File: config.mk
export PLATFORM = asap7
export DESIGN_NAME = trigger_seq
export DESIGN_NICKNAME = d
export VERILOG_FILES = /design/src/rtl/trigger_seq.sv
export SDC_FILE = /design/constraint.sdc
export NUM_CORES = 2
export LEC_CHECK = 0
export ABC_AREA = 1
export BUFFER_PORTS_ARGS = -buffer_cell BUFx4_ASAP7_75t_R
export CAP_MARGIN = 40
export CORE_MARGIN = 1
export CORE_UTILIZATION = 27
export CORNER = BC
export DETAILED_ROUTE_END_ITERATION = 12
export PLACE_DENSITY = 0.54
export SLEW_MARGIN = 10
export SYNTH_ARGS = -nofsm -noshare
export SYNTH_HDL_FRONTEND = slang
export SYNTH_SLANG_ARGS = --single-unit
File: constraint.sdc
# times in ps, capacitances in fF
create_clock -name clk -period 1556 [get_ports clk]
set_input_delay 389 -clock clk [delete_from_list [all_inputs] [get_ports clk]]
set_output_delay 389 -clock clk [all_outputs]
set_load 10 [all_outputs]
File: src/rtl/trigger_seq.sv
// Logic-analyser trigger stage: edge/level comparators form an event vector that,
// together with the current state, indexes a bus-writable next-state/trigger table.
module trigger_seq #(
  parameter int unsigned SDW = 32,
  parameter int unsigned TCN = 4,
  parameter int unsigned TSW = 4,
  parameter int unsigned BAW = 9
) (
  input  logic           clk,
  input  logic           rst,
  input  logic           arm,
  input  logic           bus_wen,
  input  logic [BAW-1:0] bus_adr,
  input  logic [SDW-1:0] bus_wdata,
  output logic           sti_tready,
  input  logic           sti_tvalid,
  input  logic [SDW-1:0] sti_tdata,
  input  logic           sto_tready,
  output logic           sto_tvalid,
  output logic [SDW-1:0] sto_tdata,
  output logic [TCN-1:0] sto_tevent,
  output logic [TSW-1:0] sto_tstate,
  output logic           sto_ttrig,
  output logic           trg_done
);

  localparam int unsigned TAW    = TCN + TSW;
  localparam int unsigned TDEPTH = 2**TAW;

  logic           xfer;
  logic [TCN-1:0] event_vec;

  logic [SDW-1:0] prev_q, prev_d;
  logic [TSW-1:0] state_q, state_d;
  logic           trg_done_q, trg_done_d;
  logic           sto_tvalid_q, sto_tvalid_d;
  logic [SDW-1:0] sto_tdata_q, sto_tdata_d;
  logic [TCN-1:0] sto_tevent_q, sto_tevent_d;
  logic [TSW-1:0] sto_tstate_q, sto_tstate_d;
  logic           sto_ttrig_q, sto_ttrig_d;

  logic [TSW:0]   tbl_mem [TDEPTH];
  logic [TSW:0]   tbl_rd;
  logic           tbl_wen;

  // Comparators: mask registers live beside the comparator that uses them.
  for (genvar gi = 0; gi < TCN; gi++) begin : g_cmp
    localparam logic [BAW-5:0] KIDX = (BAW-4)'(gi);

    logic [SDW-1:0] m00_q, m00_d, m01_q, m01_d, m10_q, m10_d, m11_q, m11_d;
    logic           mode_q, mode_d;
    logic           hit;
    logic [SDW-1:0] m;

    assign hit = bus_wen & ~bus_adr[BAW-1] & (bus_adr[BAW-2:3] == KIDX);

    always_comb begin
      m00_d  = m00_q;
      m01_d  = m01_q;
      m10_d  = m10_q;
      m11_d  = m11_q;
      mode_d = mode_q;
      if (hit) begin
        case (bus_adr[2:0])
          3'd0:    m00_d  = bus_wdata;
          3'd1:    m01_d  = bus_wdata;
          3'd2:    m10_d  = bus_wdata;
          3'd3:    m11_d  = bus_wdata;
          3'd4:    mode_d = bus_wdata[0];
          default: ;
        endcase
      end
    end

    always_ff @(posedge clk or posedge rst) begin
      if (rst) begin
        m00_q  <= '0;
        m01_q  <= '0;
        m10_q  <= '0;
        m11_q  <= '0;
        mode_q <= 1'b0;
      end else begin
        m00_q  <= m00_d;
        m01_q  <= m01_d;
        m10_q  <= m10_d;
        m11_q  <= m11_d;
        mode_q <= mode_d;
      end
    end

    assign m = (~prev_q & ~sti_tdata & m00_q) | (~prev_q & sti_tdata & m01_q) |
               ( prev_q & ~sti_tdata & m10_q) | ( prev_q & sti_tdata & m11_q);
    assign event_vec[gi] = mode_q ? (|m) : (&m);
  end

  // State table: registered write, combinational read so a same-cycle write is seen next transfer.
  assign tbl_wen = bus_wen & bus_adr[BAW-1];

  always_ff @(posedge clk) begin
    if (tbl_wen) begin
      tbl_mem[bus_adr[TAW-1:0]] <= bus_wdata[TSW:0];
    end
  end

  assign tbl_rd = tbl_mem[{event_vec, state_q}];

  assign sti_tready = ~sto_tvalid_q | sto_tready;
  assign xfer       = sti_tvalid & sti_tready;

  always_comb begin
    prev_d       = prev_q;
    state_d      = state_q;
    trg_done_d   = trg_done_q;
    sto_tvalid_d = sto_tvalid_q;
    sto_tdata_d  = sto_tdata_q;
    sto_tevent_d = sto_tevent_q;
    sto_tstate_d = sto_tstate_q;
    sto_ttrig_d  = sto_ttrig_q;
    if (sto_tready) begin
      sto_tvalid_d = 1'b0;
    end
    if (xfer) begin
      prev_d       = sti_tdata;
      sto_tvalid_d = 1'b1;
      sto_tdata_d  = sti_tdata;
      sto_tevent_d = event_vec;
      if (arm) begin
        state_d     = tbl_rd[TSW-1:0];
        sto_ttrig_d = tbl_rd[TSW];
        trg_done_d  = trg_done_q | tbl_rd[TSW];
      end else begin
        state_d     = '0;
        sto_ttrig_d = 1'b0;
      end
      sto_tstate_d = state_d;
    end
    // Disarmed: sequencer held idle regardless of traffic.
    if (!arm) begin
      state_d    = '0;
      trg_done_d = 1'b0;
    end
  end

  always_ff @(posedge clk or posedge rst) begin
    if (rst) begin
      prev_q       <= '0;
      state_q      <= '0;
      trg_done_q   <= 1'b0;
      sto_tvalid_q <= 1'b0;
      sto_tdata_q  <= '0;
      sto_tevent_q <= '0;
      sto_tstate_q <= '0;
      sto_ttrig_q  <= 1'b0;
    end else begin
      prev_q       <= prev_d;
      state_q      <= state_d;
      trg_done_q   <= trg_done_d;
      sto_tvalid_q <= sto_tvalid_d;
      sto_tdata_q  <= sto_tdata_d;
      sto_tevent_q <= sto_tevent_d;
      sto_tstate_q <= sto_tstate_d;
      sto_ttrig_q  <= sto_ttrig_d;
    end
  end

  assign sto_tvalid = sto_tvalid_q;
  assign sto_tdata  = sto_tdata_q;
  assign sto_tevent = sto_tevent_q;
  assign sto_tstate = sto_tstate_q;
  assign sto_ttrig  = sto_ttrig_q;
  assign trg_done   = trg_done_q;

endmodule

=== Yosys cells after proc, flatten, opt, wreduce, memory -nomap -nowiden ===
Memories as Yosys holds them, arrays and structs flattened.
Cells that the tools add are included.

* Eq/ne operators: 8
* Mux-type cells: 14
* Add/sub/neg operators: 0
* Multipliers: 0
* Shifts and indexed selects: 0
* Reductions and logical operators: 31
* Divide/modulo/power cells: 0
* Bitwise operators: 45
* $lt $le $gt $ge: 0

{| class="wikitable"
|+ Operator list
! kind !! count
|-
| 32-bit bitwise AND || 20
|-
| 32-bit OR || 12
|-
| 32-bit AND reduction || 4
|-
| 32-bit OR reduction || 4
|-
| 32-bit NOT || 2
|-
| 2-bit AND reduction || 20
|-
| 4-bit 2-to-1 mux || 3
|-
| 1-bit 2-to-1 mux || 11
|-
| 5-bit by 2-bit == test with 1-bit output, second input constant || 2
|-
| 1-bit bitwise AND || 7
|-
| 3-bit by 2-bit == test with 1-bit output, second input constant || 2
|-
| 5-bit by 1-bit == test with 1-bit output, second input constant || 1
|-
| 5-bit logical NOT || 1
|-
| 3-bit by 1-bit == test with 1-bit output, second input constant || 1
|-
| 3-bit == test, second input constant || 1
|-
| 3-bit logical NOT || 1
|-
| 2-bit by 1-bit inequality test with 1-bit output, second input constant || 1
|-
| 1-bit NOT || 2
|-
| 1-bit OR || 2
|-
| 2-bit nonzero test || 1
|}

* ROM bits: 0
* Bits in latches: 0
* Memories kept: 1
* Output and inout bits: 44
* Bits in writable memories: 1280
* Flip-flop bits (word level): 563
* Bits of input ports: 79

{| class="wikitable"
|+ Memory list
! memory !! words !! bits a word !! rd ports !! clocked after memory_dff !! write ports !! RTL line !! RTL
|-
| tbl_mem || 256 || 5 || 1 || 0 || 1 || 42 || <nowiki>logic [TSW:0] tbl_mem [TDEPTH];</nowiki>
|}

=== Depth between registers and ports, before layout ===
An unclocked memory read counts as a cell.

* Depth after elaboration: 12
* Gate-level depth with buffers: 20

=== Worst setup path after synthesis ===
No wires, ideal clock.

* Path type: in2out
* From: input sto_tready
* To: output sti_tready
* Buffers on the path: 2
* Stages on the path: 4
* Data required time: 1167.0 ps
* Setup slack: 696.9 ps
* Arrival: 470.1 ps
* Path through: INVx1 NAND2x1 BUFx2 BUFx2

* Word-level cells in the longest chain between the ends: 1

{| class="wikitable"
|+ RTL lines
! what !! RTL line !! RTL
|-
| start: declaration || 18 || <nowiki>input logic sto_tready,</nowiki>
|-
| 1-bit OR || 107 || <nowiki>assign sti_tready = ~sto_tvalid_q | sto_tready;</nowiki>
|-
| end: declaration || 15 || <nowiki>output logic sti_tready,</nowiki>
|}

Every way passes these cells.

=== Final worst setup path ===
Same ends and word-level chain as after synthesis.

==> results.toml <==
[critical_path]
crit_path_top_delay_cell = "BUFx4"
critPathLaunchType = "input port"
worst-path-buf-inv = 3
path_common_cell = "BUFx4"
worstPathCellList = "BUFx4, INVx1, NAND2x2, BUFx4"
critPathMaxStageDelay_ps = 41
crit_family = "buffers and inverters"
cp-end-kind = "output pin"
reg2reg_slack_ps = 1063
worstSetupPathType = "input port to output pin"
worstPathMaxFanout = 15
crit_required_ps = 1167
cp_data_arrival_time_ps = 509

[sta]
rsz0062_at_grt = "false"
drv_slew = 0
period_minus_slack_ps = 898
max_clock_freq_mhz = 1110
setup_total_negative_slack_ps = 0
worstMarginPinSlew_ps = 253
setup_violations = 0
relSlewSlack_pct = 21.0
fin_skew_ps = 14.6
hold_violations = 0
period_share_pct = 57.7
hold_ws_ps = 44.0

[clock_network]
cts_resized = 0
htree_num_levels = 3
cts_tree = "built"
clockRootBuffer = "BUFx16f"
hold_buffers = 0
cts_setup_buffers = 0
cts_buffers = 92
clock_latency_ps = 97
cts_num_sinks = 1843
clock_path_buffers = 3
clkTransAtPathRegs_ps = 26

[logic_synthesis]
synth-compound-area-share_pct = 26.1
synth_largest_area_cell = "DFFHQNx1"
netlist_instances = 10190
yosys-top-cells-area = "DFFHQNx1 (28%), AO21x1 (19%), DFFASRHQNx1 (16%), NOR2x1 (14%), NAND2x1 (5.1%)"
synth-simple-area-share_pct = 23.8
synth_comb_area_leader = "compound AO/OA/AOI/OAI gates"
synthXorXnorAreaFrac_pct = 0
netlist_area_mm2 = 0.00132
synth_ff_type = "DFFHQNx1"
yosys.area_share.adder_pct = 0
ys_warn_count = 1
ys_ff_latch = 1843
async_flop_share_pct = 30.5
avgSynthCellArea_um2 = 0.130
synth_cell_type_count = 42
synth_top_area_share_pct = 28.2
ys_seq_area_share_pct = 44.3

[cells_and_area]
mostFrequentLayoutCells = "AO21x1 (2903), NOR2x1 (2139), DFFHQNx1 (1280)"
multi_input_area_um2 = 661
nets = 10477
syn_to_final_growth_pct = 6.06
regArea_um2 = 587
drive_gt1_share_pct = 10.7
final_common_cell = "AO21x1"
nFillCells = 21694
diodes = 0

[floorplanning]
core_mm2 = 0.00489
die_area_mm2 = 0.00519
start_util_pct = 27.0
num_rows = 259
die_w_um = 72.0
die_y_um = 72.0
ios = 123

[drt]
drt-pass1-iter-count = 4
wl_um = 34900
ant_nets = 0
drt_iter0_markers = 1854
via_per_inst = 8.03
drc = 0
wl_per_cell_um = 3.10
dr_total_vias = 90376

[placed_design]
place_hpwl_um = 21800
port_buffers = 122
gp_congestion = 0.575

[power_and_ir_drop]
vdd_ir_drop_max_v = 0.00189
leakagePower_nw = 840
p_per_area_mw_per_mm2 = 3130
p_total_mw = 4.40

[status]
status = "finished clean"

[global_route]
grt_max_degree = 114
track_usage_pct = 7.74
grt_pass1_vias = 76331
grt_overflow = 0
grt_pass1_wl_um = 49500

[flow_run]
max_cap_violations = 0

[hold_path]
hp-class = "register to register"
-- synth_stat cells, types with 21 or more instances --
master	instances
NAND2x2	39
DFFHQNx1	1280
OA22x2	41
NOR3x1	69
AOI21x1	105
BUFx2	629
OA21x2	362
DFFASRHQNx1	563
AOI22x1	62
AND2x2	174
OR2x2	21
AND3x1	174
NAND2x1	778
INVx1	461
BUFx6f	27
OAI22x1	49
OAI21x1	104
AO21x1	2903
NAND3x1	39
NOR2x1	2139
-- report_power, final --
group | switching [mW] | internal (mW)
combinational | 0.504 | 0.390
clock | 0.665 | 0.993
sequential | 0.0719 | 1.78
total | 1.24 | 3.16
-- registers in the layout (all words and copies together), names as in the netlist, 4 cells and up --
| signal | count |
|---|---|
| g_cmp.m00_q | 128 |
| g_cmp.m01_q | 128 |
| g_cmp.m10_q | 128 |
| g_cmp.m11_q | 128 |
| g_cmp.mode_q | 4 |
| state_q | 4 |
| sto_tdata | 32 |
| sto_tevent | 4 |
| sto_tstate | 4 |
| tbl_mem | 1280 |
-- layout make-up --
| type | count | area share [%] |
|---|---|---|
| tie cells | 563 | 1.75 |
| clock buffers | 146 | 3.65 |
| inverters | 505 | 1.69 |
| well taps | 779 | 1.62 |
| repair buffers | 241 | 2.24 |
| clock inverters | 20 | 0.172 |
| multi-input cells | 7152 | 47.1 |
| flip-flops and latches | 1843 | 41.8 |
-- cells by family (layout without fill, tap and decap cells) --
logic type | Yosys count | in the layout
flops | 1843 | 1843
other cells | 1 | 563
compound gates | 3678 | 3678
buf+inv | 1194 | 912
simple gates | 3474 | 3474
-- stage by stage --
stage / cell area (um2) / instances / utilization (%) / setup slack [ps]
4_1_cts: 1400 / 11248 / 28.7 / 655
3_3_place_gp: 1340 / 11052 / 27.4 / 649
5_1_grt: 1400 / 11249 / 28.7 / 651
2_1_floorplan: 1350 / 10752 / - / 82.0
6_report: 1400 / 11249 / 28.7 / 658
3_5_place_dp: 1350 / 11082 / 27.6 / 655
-- final timing paths --
kind	from	end	cells after the start
max	sto_tready	sti_tready	4
min	tbl_mem[148][3]	tbl_mem[148][3]	2
max reg2reg	state_q[0]	state_q[0]	14
min reg2reg	tbl_mem[148][3]	tbl_mem[148][3]	2
max in group asynchronous	rst	g_cmp[3].m10_q[6]	5
min in group asynchronous	rst	sto_tdata[22]	2
-- layer usage --
metal,vias to the layer above,track usage (%),wire length (um)
M7,-,0,0
M6,0,0,0
M2,52421,20.3,15400
M4,238,1.97,3120
M3,4162,14.8,15900
M5,2,0.809,490
M1,33553,-,-
-- worst register-to-register path, delay by kind of cell, from the launching register on --
family                 cells  stage delay (ps)
buffers and inverters      4              204
AO/OA/AOI/OAI              7              172
flip-flops                 1               56
AND/OR/NAND/NOR            3               49
(Power assumes the default switching activity.)
